[src/rtl/stream_tx_gen_pkg.sv]
// Shared definitions for the valid/ready stream transmitter and its receiver-side peers.
package stream_tx_gen_pkg;

  // Default widths: data, beats per packet, gap cycles, packets per burst.
  localparam int DW_DEF = 16;
  localparam int LW_DEF = 8;
  localparam int GW_DEF = 8;
  localparam int PW_DEF = 8;

  // Transmitter FSM encoding, kept as plain constants so older blocks can share it.
  typedef logic [1:0] tx_state_t;
  localparam logic [1:0] ST_IDLE = 2'd0;
  localparam logic [1:0] ST_SEND = 2'd1;
  localparam logic [1:0] ST_GAP  = 2'd2;
  localparam logic [1:0] ST_FIN  = 2'd3;

endpackage

[src/rtl/stream_tx_gen_beat_counter.sv]
// Loadable down-counter with zero and one flags; shared by the beat, gap and
// packet bookkeeping of the stream transmitter.
module tx_beat_counter #(
  parameter int W = 8
) (
  input  logic         clk,
  input  logic         rst_n,
  input  logic         load,
  input  logic [W-1:0] load_val,
  input  logic         dec,
  output logic         zero,
  output logic         one
);

  logic [W-1:0] cnt_r;

  // Load wins over decrement; decrement saturates at zero so a stray dec cannot wrap.
  always_ff @(posedge clk) begin
    if (!rst_n) begin
      cnt_r <= {W{1'b0}};
    end else if (load) begin
      cnt_r <= load_val;
    end else if (dec && !zero) begin
      cnt_r <= cnt_r - W'(1);
    end else begin
      cnt_r <= cnt_r;
    end
  end

  assign zero = (cnt_r == {W{1'b0}});
  assign one  = (cnt_r == W'(1));

endmodule

[src/rtl/stream_tx_gen.sv]
// Valid/ready burst transmitter: sends cfg_pkts packets of cfg_len incrementing
// beats separated by cfg_gap idle cycles. All outputs come straight from flops,
// so tx_ready never reaches an output combinationally.
module stream_tx_gen
  import stream_tx_gen_pkg::*;
#(
  parameter int DW = DW_DEF,
  parameter int LW = LW_DEF,
  parameter int GW = GW_DEF,
  parameter int PW = PW_DEF
) (
  input  logic          clk,
  input  logic          rst_n,
  input  logic          start,
  input  logic [LW-1:0] cfg_len,
  input  logic [GW-1:0] cfg_gap,
  input  logic [PW-1:0] cfg_pkts,
  input  logic [DW-1:0] cfg_seed,
  output logic [DW-1:0] tx_data,
  output logic          tx_valid,
  output logic          tx_last,
  input  logic          tx_ready,
  output logic          busy,
  output logic          done
);

  tx_state_t     state_r,  state_nxt_s;
  logic [DW-1:0] data_r,   data_nxt_s;
  logic          valid_r,  valid_nxt_s;
  logic          last_r,   last_nxt_s;
  logic          busy_r,   busy_nxt_s;
  logic          done_r,   done_nxt_s;
  logic [LW-1:0] len_r,    len_nxt_s;
  logic [GW-1:0] gap_r,    gap_nxt_s;

  logic          xfer_s;
  logic          beat_load_s, beat_dec_s, beat_zero_s, beat_one_s;
  logic [LW-1:0] beat_val_s;
  logic          gap_load_s,  gap_dec_s,  gap_zero_s,  gap_one_s;
  logic          pkt_load_s,  pkt_dec_s,  pkt_zero_s,  pkt_one_s;

  assign xfer_s = valid_r & tx_ready;

  // Beats still to send after the one on the bus; zero means the current beat is last.
  tx_beat_counter #(.W(LW)) u_beat_cnt (
    .clk      (clk),
    .rst_n    (rst_n),
    .load     (beat_load_s),
    .load_val (beat_val_s),
    .dec      (beat_dec_s),
    .zero     (beat_zero_s),
    .one      (beat_one_s)
  );

  // Idle cycles left in the current inter-packet gap.
  tx_beat_counter #(.W(GW)) u_gap_cnt (
    .clk      (clk),
    .rst_n    (rst_n),
    .load     (gap_load_s),
    .load_val (gap_r),
    .dec      (gap_dec_s),
    .zero     (gap_zero_s),
    .one      (gap_one_s)
  );

  // Packets left in the burst, including the one being sent.
  tx_beat_counter #(.W(PW)) u_pkt_cnt (
    .clk      (clk),
    .rst_n    (rst_n),
    .load     (pkt_load_s),
    .load_val (cfg_pkts),
    .dec      (pkt_dec_s),
    .zero     (pkt_zero_s),
    .one      (pkt_one_s)
  );

  // Next-state and next-output decode; everything holds unless a branch says otherwise,
  // which keeps data/last/valid stable while the receiver stalls.
  always_comb begin
    state_nxt_s = state_r;
    data_nxt_s  = data_r;
    valid_nxt_s = valid_r;
    last_nxt_s  = last_r;
    busy_nxt_s  = busy_r;
    done_nxt_s  = 1'b0;
    len_nxt_s   = len_r;
    gap_nxt_s   = gap_r;
    beat_load_s = 1'b0;
    beat_val_s  = {LW{1'b0}};
    beat_dec_s  = 1'b0;
    gap_load_s  = 1'b0;
    gap_dec_s   = 1'b0;
    pkt_load_s  = 1'b0;
    pkt_dec_s   = 1'b0;
    case (state_r)
      ST_IDLE: begin
        if (start) begin
          if ((cfg_len != {LW{1'b0}}) && (cfg_pkts != {PW{1'b0}})) begin
            len_nxt_s   = cfg_len;
            gap_nxt_s   = cfg_gap;
            data_nxt_s  = cfg_seed;
            valid_nxt_s = 1'b1;
            last_nxt_s  = (cfg_len == LW'(1));
            busy_nxt_s  = 1'b1;
            beat_load_s = 1'b1;
            beat_val_s  = cfg_len - LW'(1);
            pkt_load_s  = 1'b1;
            state_nxt_s = ST_SEND;
          end else begin
            // Empty burst: no beats, just the completion pulse.
            state_nxt_s = ST_FIN;
          end
        end else begin
          state_nxt_s = ST_IDLE;
        end
      end
      ST_SEND: begin
        if (xfer_s) begin
          data_nxt_s = data_r + DW'(1);
          if (beat_zero_s) begin
            if (pkt_one_s || pkt_zero_s) begin
              valid_nxt_s = 1'b0;
              last_nxt_s  = 1'b0;
              state_nxt_s = ST_FIN;
            end else begin
              pkt_dec_s = 1'b1;
              if (gap_r == {GW{1'b0}}) begin
                // Back-to-back: next packet's first beat follows immediately.
                beat_load_s = 1'b1;
                beat_val_s  = len_r - LW'(1);
                last_nxt_s  = (len_r == LW'(1));
              end else begin
                gap_load_s  = 1'b1;
                valid_nxt_s = 1'b0;
                last_nxt_s  = 1'b0;
                state_nxt_s = ST_GAP;
              end
            end
          end else begin
            beat_dec_s = 1'b1;
            last_nxt_s = beat_one_s;
          end
        end else begin
          state_nxt_s = ST_SEND;
        end
      end
      ST_GAP: begin
        // Gap counter was loaded with the gap length, so leaving on "one" yields exactly gap idle cycles.
        if (gap_one_s || gap_zero_s) begin
          valid_nxt_s = 1'b1;
          last_nxt_s  = (len_r == LW'(1));
          beat_load_s = 1'b1;
          beat_val_s  = len_r - LW'(1);
          state_nxt_s = ST_SEND;
        end else begin
          gap_dec_s = 1'b1;
        end
      end
      ST_FIN: begin
        done_nxt_s  = 1'b1;
        busy_nxt_s  = 1'b0;
        state_nxt_s = ST_IDLE;
      end
      default: begin
        valid_nxt_s = 1'b0;
        last_nxt_s  = 1'b0;
        busy_nxt_s  = 1'b0;
        state_nxt_s = ST_IDLE;
      end
    endcase
  end

  // State and output registers; reset drops valid at once and suppresses done.
  always_ff @(posedge clk) begin
    if (!rst_n) begin
      state_r <= ST_IDLE;
      data_r  <= {DW{1'b0}};
      valid_r <= 1'b0;
      last_r  <= 1'b0;
      busy_r  <= 1'b0;
      done_r  <= 1'b0;
      len_r   <= {LW{1'b0}};
      gap_r   <= {GW{1'b0}};
    end else begin
      state_r <= state_nxt_s;
      data_r  <= data_nxt_s;
      valid_r <= valid_nxt_s;
      last_r  <= last_nxt_s;
      busy_r  <= busy_nxt_s;
      done_r  <= done_nxt_s;
      len_r   <= len_nxt_s;
      gap_r   <= gap_nxt_s;
    end
  end

  assign tx_data  = data_r;
  assign tx_valid = valid_r;
  assign tx_last  = last_r;
  assign busy     = busy_r;
  assign done     = done_r;

endmodule

[config.mk]
export PLATFORM = asap7
export DESIGN_NAME = stream_tx_gen
export DESIGN_NICKNAME = d
export VERILOG_FILES = /design/src/rtl/stream_tx_gen_pkg.sv /design/src/rtl/stream_tx_gen_beat_counter.sv /design/src/rtl/stream_tx_gen.sv
export SDC_FILE = /design/constraint.sdc
export NUM_CORES = 1
export LEC_CHECK = 0
export BUFFER_PORTS_ARGS = -buffer_cell BUFx2_ASAP7_75t_R
export CAP_MARGIN = 20
export CELL_PAD_IN_SITES_DETAIL_PLACEMENT = 1
export CELL_PAD_IN_SITES_GLOBAL_PLACEMENT = 1
export CORE_UTILIZATION = 46
export CORNER = TC
export CTS_BUF_LIST = BUFx8_ASAP7_75t_R
export DETAILED_ROUTE_END_ITERATION = 16
export HOLD_SLACK_MARGIN = 10.0
export PLACE_DENSITY_LB_ADDON = 0.25
export SYNTH_ARGS = -nofsm -noshare
export SYNTH_HDL_FRONTEND = slang
export SYNTH_SLANG_ARGS = --single-unit
[constraint.sdc]
# times in ps, capacitances in fF
create_clock -name clk -period 338 [get_ports clk]
set_input_delay 67.6 -clock clk [delete_from_list [all_inputs] [get_ports clk]]
set_output_delay 67.6 -clock clk [all_outputs]
set_load 10 [all_outputs]
==> metrics.csv, run 1 <==
metric;value;unit
Initial Util;47.76;%
post-CTS setup buffers;0;
Pwr Density;10260;mW/mm^2
Clock power frac;27.7;%
drt drc;0;
Leak Pwr;59.13;nW
synthesized flop and latch total;62;
Final ANT Viol Nets;0;
FP Rows;40;
Switch Pwr;0.0002266;W
Post-Syn Nets;508;
post-DP HPWL;1004;um
Total GRT Usage;9.341;%
Hold Path Depth;3;
reg2reg path depth;7;
end of the worst hold path;u_pkt_cnt.cnt_r[4];
Bufs on Longest Clock Path;2;
Total Die Area;172.7;um^2
CP required;379;ps
Pint;0.0004591;W
chip height;13.14;um
Mapped Cells;464;
per-cell routed wire length;2.091;um
clock transition at the registers of the reported paths;16;ps
Combinational Power Share;33.2;%
crit start category;flip-flop;
CTS tree;built;
data arrival time of the worst path;363;ps
unrepaired setup endpoints after global routing;no;
endpoints failing setup;0;
worst r2r src;state_r[1];
critical path type;flip-flop to flip-flop;
core area;119.6;um^2
top cells by area, synth;DFFHQNx1 (32%), OA21x2 (7.7%), OA211x2 (6.3%);
part of the power in registers;39.2;%
clock root cell;BUFx8;
Period minus WS final;321.8;ps
switch share;33.05;%
Yosys cell types;39;
CTS resizes;0;
sequential area share after synthesis;31.66;%
largest net degree at the start of global routing;49;
Post-layout nets;587;
end of the worst register-to-register path;gap_r[3];
Vias;4642;
initial DRC count;74;
Slew HR;70.80;%
max-slew violation count;0;
Setup TNS Final;0;ps
status;finished clean;
CP Max Fanout;17;
worst hold path startpoint;cfg_pkts[4];
Worst-Skew Late Latency;54;ps
Min-Delay Path Class;input pin to flip-flop;
share of cells above drive strength 1;43.80;%
Worst Skew;3.336;ps
post-detailed-route via-to-cell ratio;7.392;
first-pass GRT wire length;2141;um
I/O Buffers;63;
crit end category;flip-flop;
Synth top area share;31.66;%
Ys Warns;1;
global route total overflow;0;
maxcap violations;0;
die width;13.14;um
antenna cell count;0;
largest area contributor in the netlist;DFFHQNx1;
hold buffers post-CTS;0;
final WL;1313;um
Max Fclk;3.107;GHz
Num CTS Buffers;9;
Syn Area/Cell;0.1230;um^2
Syn-to-layout area delta;17.01;%
synthesized area;57.10;um^2
routability cong.;0.5410;
# H-tree levels;3;
CTS sink cnt;62;
fin worst setup slack;16.19;ps
I/O pin total;64;
final-report hold violation count;0;
pre-CTS setup slack;5.605;ps
Worst VDD drop;4856;uV
Pre-antenna DRT Iters;4;
crit share post-route;95.21;%
measured slew at the worst slew-check pin;93.43;ps
vias in the first global route;4415;
FF-to-FF setup slack;16;ps
flip-flops by register name, indices dropped and copies added (netlist names):
signal,cells
len_r,8
tx_last,1
tx_valid,1
gap_r,8
u_pkt_cnt.cnt_r,8
u_gap_cnt.cnt_r,8
state_r,2
busy,1
done,1
tx_data,16
u_beat_cnt.cnt_r,8
how the worst max path moves through the flow:
stage,startpoint,end,slack (ps),depth (start not counted)
floorplan,tx_valid,u_pkt_cnt.cnt_r[7],11,7
global placement,cfg_pkts[4],u_beat_cnt.cnt_r[3],10,8
detailed placement,cfg_pkts[2],u_beat_cnt.cnt_r[3],6,8
CTS,state_r[1],gap_r[3],18,7
global route,state_r[1],gap_r[0],10,7
finish,state_r[1],gap_r[3],16,7
per-layer routing:
| layer | wire length (um) | vias to the layer above | part of all wire (%) | global-route usage [%] |
|---|---|---|---|---|
| M1 | - | 1845 | - | - |
| M2 | 539 | 2535 | 41 | 21.64 |
| M3 | 643 | 223 | 49 | 18.26 |
| M4 | 94 | 39 | 7.2 | 2.418 |
| M5 | 37 | 0 | 2.8 | 3.192 |
| M6 | 0 | 0 | 0 | 0 |
| M7 | 0 | - | 0 | 0 |
power by group through the flow:
stage | clock [W] | sequential (W) | combinational, W
final | 0.000190 | 0.000269 | 0.000228
after global routing | 0.000199 | 0.000270 | 0.000237
after CTS | 0.000191 | 0.000269 | 0.000228
after detailed placement | 0 | 0.000275 | 0.000227
after global placement | 0 | 0.000274 | 0.000225
after floorplan | 0 | 0.000272 | 0.000183
stage by stage:
| step | cell area [um^2] | instances | hold slack [ps] | total power (W) | utilization (%) |
|---|---|---|---|---|---|
| after floorplan | 57.10 | 464 | 63.23 | 0.0004557 | - |
| after global placement | 64.71 | 612 | 65.28 | 0.0004990 | 54.12 |
| after detailed placement | 64.71 | 612 | 67.70 | 0.0005017 | 54.12 |
| after CTS | 66.81 | 628 | 37.43 | 0.0006872 | 55.88 |
| after global routing | 66.81 | 628 | 37.58 | 0.0007070 | 55.88 |
| final | 66.81 | 628 | 38.15 | 0.0006857 | 55.88 |
worst max-delay path: stages (launching register included):
cell	delay, ps
DFFHQNx1	76
AND3x1	41
OA21x2	41
NAND2x1	27
BUFx6f	32
BUFx3	38
NAND2x1	17
OA211x2	28
logic make-up (layout without fill, tap and decap cells):
family | Yosys count | count (layout) | share of synthesized area, %
AO/OA/AOI/OAI | 158 | 158 | 31.84
AND/OR/NAND/NOR | 168 | 168 | 26.92
flip-flops | 62 | 62 | 31.66
buffers and inverters | 66 | 150 | 6.767
XOR/XNOR | 10 | 10 | 2.809
synthesized netlist by cell type, drive strengths merged:
cell type / number
INV: 45
AOI211: 6
OA211: 31
OA31: 1
AND2: 30
AND3: 22
XNOR2: 9
NOR3: 1
OR2: 10
AO32: 10
OA21: 43
AO211: 1
OAI22: 1
OR4: 12
AO22: 6
XOR2: 1
AND4: 17
AO222: 2
AOI21: 13
NAND2: 33
AOI22: 2
AO21: 25
OR5: 2
BUF: 21
AND5: 2
DFFHQN: 62
OR3: 19
OAI21: 10
NOR2: 20
AO221: 7
final cells by class:
cell class | instances | area (um^2)
clock inverter | 6 | 0.3499
timing repair buffer | 89 | 7.100
inverter | 45 | 2.041
tap | 80 | 2.333
clock buffer | 10 | 1.750
sequential | 62 | 18.08
fill | 917 | 52.75
multi-input combinational | 336 | 35.15
layout by cell type (no fill, tap or decap), drive strengths merged, types with 17 or more instances in the layout:
cell type | Yosys | final
AND3 | 22 | 22
OA211 | 31 | 31
NAND2 | 33 | 33
DFFHQN | 62 | 62
BUF | 21 | 99
AO21 | 25 | 25
INV | 45 | 51
OR3 | 19 | 19
NOR2 | 20 | 20
AND2 | 30 | 30
OA21 | 43 | 43
AND4 | 17 | 17
Power figures use the tool's default switching activity.
==> inputs of run 2 (changes only) <==
Settings changed: ABC_AREA set to 1, CORE_UTILIZATION 46 to 47.
==> run 2 against run 1 <==
  * Sequential power rose by 2%
  * Count of clock-buffer cells in the layout rose by 3
  * Sequential cell count did not move
  * Utilization fell by 0.39 points
  * Clock skew fell by 0.79 ps
  * Cell count rose by 11%
  * Hold slack improved by 3.0 ps
  * Non-clock buffer count fell by 6
  * Power rose by 13%
  * Cell area rose by 8.8%
  * Critical path depth rose by 3
  * Area after synthesis rose by 11%
  * Critical endpoint is now u_beat_cnt.cnt_r[7]
  * Largest cell class unchanged
==> metrics.csv, run 2 <==
metric;value;unit;change
final-report hold violation count;0;;unchanged
CTS tree;built;;
status;finished clean;;
fin util;55.49;%;-0.39 points
routability cong.;0.5235;;-3.2%
clock transition at the registers of the reported paths;14;ps;-2 ps
Total Power;0.0007731;W;+13%
maxcap violations;0;;unchanged
# H-tree levels;3;;unchanged
die width;13.59;um;+3.4%
CTS resizes;0;;unchanged
Mapped Cells;532;;+15%
Worst Skew;2.544;ps;-0.7922 ps
per-cell routed wire length;1.886;um;-9.8%
endpoints failing setup;0;;unchanged
Initial Util;48.15;%;+0.40 points
post-CTS setup buffers;0;;unchanged
critical path type;flip-flop to flip-flop;;
crit start category;flip-flop;;
Finished Cell Area;72.71;um^2;+8.8%
CP Max Fanout;6;;-11
count leader, synth;INVx1;;
global route total overflow;0;;unchanged
predominant post-synthesis flop cell;DFFHQNx1;;
Critical Path Sink;u_beat_cnt.cnt_r[7];;
Max Fclk;3.216;GHz;+3.5%
CTS sink cnt;62;;unchanged
Pwr Density;10630;mW/mm^2;+3.6%
unrepaired setup endpoints after global routing;no;;
Ys Warns;1;;unchanged
Syn-to-layout area delta;15.23;%;
Syn Area/Cell;0.1186;um^2;-3.6%
most frequent cells in the layout;INVx1 (73), BUFx2 (63), DFFHQNx1 (62);;
top cells by area, synth;DFFHQNx1 (29%), NAND2x1 (8.5%), AOI21x1 (7.2%);;
Total GRT Usage;9.190;%;-0.15 points
Pre-antenna DRT Iters;4;;unchanged
I/O pin total;64;;unchanged
antenna cell count;0;;unchanged
CP startpoint;u_beat_cnt.cnt_r[1];;
initial DRC count;34;;-54%
worst-path cell chain;NAND2x2 > NOR2x2 > NAND3x2 > NOR2x1 > AOI21x1 > BUFx3 > INVx2 > NAND2x1 > AND2x2 > AOI21x1;;
Bufs on Longest Clock Path;2;;unchanged
final WL;1309;um;-0.30%
Top Family by Delay on Critical Path;simple AND/OR/NAND/NOR gates;;
Reg area;18.08;um^2;unchanged
dpl cell area;70.35;um^2;+8.7%
crit end category;flip-flop;;
Num CTS Buffers;9;;unchanged
first-pass GRT wire length;2148;um;+0.33%
FP Rows;42;;+5.0%
worst r2r src;u_beat_cnt.cnt_r[1];;
Leak Pwr;60.62;nW;+2.5%
max-slew violation count;0;;unchanged
Post-layout nets;650;;+11%
Async S/R FF share, synth;0;%;unchanged
worst hold path startpoint;cfg_seed[13];;
hold slack;41.17;ps;+3.015 ps
Worst VDD drop;3916;uV;-19%
fill count;995;;+8.5%
crit share post-route;92.01;%;-3.2 points
Total Die Area;184.6;um^2;+6.9%
drt drc;0;;unchanged
commonest non-fill, non-tap cell in the layout;INVx1;;
I/O Buffers;63;;unchanged
synthesized flop and latch total;62;;unchanged
end of the worst register-to-register path;u_beat_cnt.cnt_r[7];;
CP required;386;ps;+6 ps
Worst-Skew Late Latency;53;ps;about the same
measured slew at the worst slew-check pin;167.0;ps;+73.56 ps
Synth top cells by count;INVx1 (71), DFFHQNx1 (62), NAND2x1 (61);;
Min-Delay Path Class;input pin to flip-flop;;
Slew HR;47.81;%;-23 points
Period minus WS final;311.0;ps;-10.83 ps
CP max stage delay;69;ps;-8 ps
synthesized area;63.10;um^2;+11%
largest area contributor in the netlist;DFFHQNx1;;
crit path max-delay cell type;DFFHQNx1;;
Crit. path cell count;10;;+3
most numerous cell on the critical path;AOI21x1;;
data arrival time of the worst path;359;ps;-5 ps
sequential area share after synthesis;28.65;%;-3.0 points
post-DP HPWL;1027;um;+2.2%
Vias;4630;;-0.26%
Synth top area share;28.65;%;-3.0 points
Setup TNS Final;0;ps;unchanged
vias in the first global route;4756;;+7.7%
area of the multi-input gates;39.77;um^2;+13%
core area;131.0;um^2;+9.6%
Buf/Inv on CP;2;;unchanged
largest net degree at the start of global routing;37;;-24%
post-detailed-route via-to-cell ratio;6.671;;-9.7%
share of cells above drive strength 1;33.93;%;-9.9 points
reg2reg path depth;10;;+3
Final ANT Viol Nets;0;;unchanged
FF-to-FF setup slack;27;ps;+11 ps
Post-Syn Nets;576;;+13%
hold buffers post-CTS;0;;unchanged
max reg flops;16;;unchanged
chip height;13.59;um;+3.4%
Yosys cell types;32;;-18%
clock root cell;BUFx8;;
-- run 2: final cells by class --
| class | count | share of cell area [%] |
|---|---|---|
| Clock buffer | 13 | 3.128 |
| Clock inverter | 2 | 0.1203 |
| Inverter | 80 | 5.013 |
| Multi-Input combinational cell | 370 | 54.70 |
| Sequential cell | 62 | 24.86 |
| Tap cell | 84 | 3.369 |
| Timing Repair Buffer | 83 | 8.803 |
-- run 2: logic make-up (layout without fill, tap and decap cells) --
kind of cell    after synthesis  after routing  synth area share, %
compound gates              164            164                28.21
xor+xnor                     29             29                7.371
buf+inv                     100            178                8.318
flops                        62             62                28.65
simple gates                177            177                27.45
-- run 2: worst register-to-register path: stages (launching register included) --
cell and delay [ps]:
DFFHQNx1 69, NAND2x2 32, NOR2x2 27, NAND3x2 27, NOR2x1 19, AOI21x1 34
BUFx3 38, INVx2 16, NAND2x1 15, AND2x2 21, AOI21x1 9
-- run 2: worst min path at each step --
stage | endpoint | slack (ps) | depth (start not counted)
6_report | tx_data[13] | 41 | 3
5_1_grt | tx_data[13] | 41 | 3
4_1_cts | tx_data[13] | 41 | 3
3_5_place_dp | tx_data[4] | 59 | 1
3_3_place_gp | tx_data[4] | 58 | 1
2_1_floorplan | tx_data[4] | 57 | 1
-- run 2: metrics by stage --
stage / setup WS [ps] / cells
after floorplan: 23.28 / 532
after global placement: 19.23 / 679
after detailed placement: 8.539 / 679
after CTS: 26.43 / 694
after global routing: 12.52 / 694
final: 27.01 / 694
-- run 2: metal layers --
metal,vias up,routed length (um),global-route usage [%]
M1,1878,-,-
M2,2518,510,19.07
M3,181,663,19.76
M4,53,88,2.637
M5,0,47,3.032
M6,0,0,0
M7,-,0,0
-- run 2: report_power, final --
group	leakage, nW	total, W	internal, W	switching, W
sequential	13.9	0.000274	0.000252	0.0000223
combinational	43.5	0.000288	0.000121	0.000167
clock	3.15	0.000211	0.000130	0.0000808
total	60.6	0.000773	0.000503	0.000270
==> inputs of run 3 (changes only) <==
Settings changed: CORE_UTILIZATION 47 to 35.
==> run 3 against run 2 <==
  * Via count decreased by 2.4%
  * Non-clock buffer count is 7 lower
  * Power down 0.79%
  * Cell area about the same
  * First-iteration DRC count grew 94%
  * Wire length rose by 1.6%
  * Worst setup slack worse by 0.071 ps
  * Critical endpoint unchanged
  * Highest routed layer unchanged
==> metrics.csv, run 3 (synthesis results as in run 2) <==
metric;value;unit;change
chip height;15.43;um;+14%
I/O pin total;64;;unchanged
post-DP HPWL;1031;um;+0.48%
max reg flops;16;;unchanged
measured slew at the worst slew-check pin;133.3;ps;-33.67 ps
FF-to-FF setup slack;27;ps;about the same
Syn-to-layout area delta;15.16;%;about the same
CP required;377;ps;-8 ps
Top Family by Delay on Critical Path;simple AND/OR/NAND/NOR gates;;
vias in the first global route;4615;;-3.0%
first-pass GRT wire length;2177;um;+1.4%
Vias;4520;;-2.4%
max-slew violation count;0;;unchanged
# H-tree levels;3;;unchanged
Final ANT Viol Nets;0;;unchanged
Worst Skew;3.022;ps;+0.4782 ps
largest net degree at the start of global routing;37;;unchanged
unrepaired setup endpoints after global routing;no;;
crit share post-route;92.03;%;about the same
worst-path cell chain;INVx1 > NOR2x1 > INVx1 > NOR2x1 > AOI21x1 > NAND3x2 > AND2x2 > AOI21x1;;
dpl cell area;70.32;um^2;about the same
Worst VDD drop;2551;uV;-35%
crit end category;flip-flop;;
Min-Delay Path Class;input pin to flip-flop;;
Hold Path Depth;3;;unchanged
per-cell routed wire length;1.895;um;+0.45%
Total GRT Usage;7.008;%;-2.2 points
maxcap violations;0;;unchanged
data arrival time of the worst path;350;ps;-8 ps
Finished Cell Area;72.67;um^2;about the same
crit path max-delay cell type;DFFHQNx1;;
initial DRC count;66;;+94%
clock root cell;BUFx8;;
antenna cell count;0;;unchanged
Pwr Density;10550;mW/mm^2;-0.73%
fin util;41.01;%;-14 points
CTS tree;built;;
commonest non-fill, non-tap cell in the layout;INVx1;;
share of cells above drive strength 1;33.44;%;-0.49 points
post-CTS setup buffers;0;;unchanged
CTS sink cnt;62;;unchanged
Leak Pwr;59.95;nW;-1.1%
CTS resizes;0;;unchanged
Total Die Area;238.0;um^2;+29%
Max Fclk;3.215;GHz;about the same
Buf/Inv on CP;2;;unchanged
post-detailed-route via-to-cell ratio;6.439;;-3.5%
global route total overflow;0;;unchanged
FP Rows;49;;+17%
routability cong.;0.5234;;about the same
Post-layout nets;643;;-1.1%
reg2reg path depth;8;;-2
hold buffers post-CTS;0;;unchanged
CP Max Fanout;13;;+7
critical path type;flip-flop to flip-flop;;
Pre-antenna DRT Iters;3;;-1
clock transition at the registers of the reported paths;15;ps;about the same
final non-filler cell total;702;;+1.2%
endpoints failing setup;0;;unchanged
final WL;1330;um;+1.6%
Period minus WS final;311.1;ps;+0.07130 ps
status;finished clean;;
drt drc;0;;unchanged
Worst-Skew Late Latency;53;ps;about the same
core area;177.2;um^2;+35%
final-report hold violation count;0;;unchanged
Crit. path cell count;8;;-2
Num CTS Buffers;9;;unchanged
placed cells;686;;+1.0%
I/O Buffers;63;;unchanged
most frequent cells in the layout;INVx1 (72), BUFx2 (63), DFFHQNx1 (62);;
Setup TNS Final;0;ps;unchanged
CP max stage delay;72;ps;+3 ps
Bufs on Longest Clock Path;2;;unchanged
crit start category;flip-flop;;
Slew HR;58.34;%;+11 points
Initial Util;35.62;%;-13 points
die width;15.43;um;+14%
==> run 3: changes by cell type in the layout (fill, tap and decap cells not counted), sizes merged <==
| cell | delta |
|---|---|
| INV | +2 |
| BUF | -8 |
==> run 3: where the power goes <==
part,total [W],internal [W],switching [W]
combinational,0.000286,0.000120,0.000166
sequential,0.000273,0.000252,0.0000217
clock,0.000208,0.000123,0.0000849
total,0.000767,0.000495,0.000272
==> run 3: worst paths after layout <==
check | start | to
setup / recovery | state_r[0] | u_beat_cnt.cnt_r[7]
hold / removal | cfg_seed[13] | tx_data[13]
setup reg to reg | state_r[0] | u_beat_cnt.cnt_r[7]
hold reg to reg | tx_data[4] | tx_data[4]
==> run 3: layout make-up <==
type                            instances  area [um^2]
Tap cell                               98        2.858
Clock inverter                          4       0.2479
Multi-Input combinational cell        370        39.77
Sequential cell                        62        18.08
Inverter                               80        3.645
Timing Repair Buffer                   76        5.963
Clock buffer                           12        2.100
Fill cell                            1176        104.5
==> run 3: metal layers <==
layer	GRT usage (%)	wire, um	vias up
M4	1.598	61	49
M1	-	-	1865
M6	0	0	0
M3	13.75	633	135
M2	16.09	587	2471
M7	0	0	-
M5	2.643	48	0
==> run 3: stage by stage <==
stage               total power, W  hold WS (ps)  setup slack (ps)
CTS                      0.0007739         35.38             25.51
global route             0.0007948         35.62             11.26
finish                   0.0007670         37.80             26.94
detailed placement       0.0005675         58.90            -1.688
global placement         0.0005646         58.07             5.859
floorplan                0.0005248         56.56             23.28
==> run 3: tightest hold or removal path: stages <==
cell and delay [ps]:
BUFx2 16, AOI21x1 11, AOI21x1 10
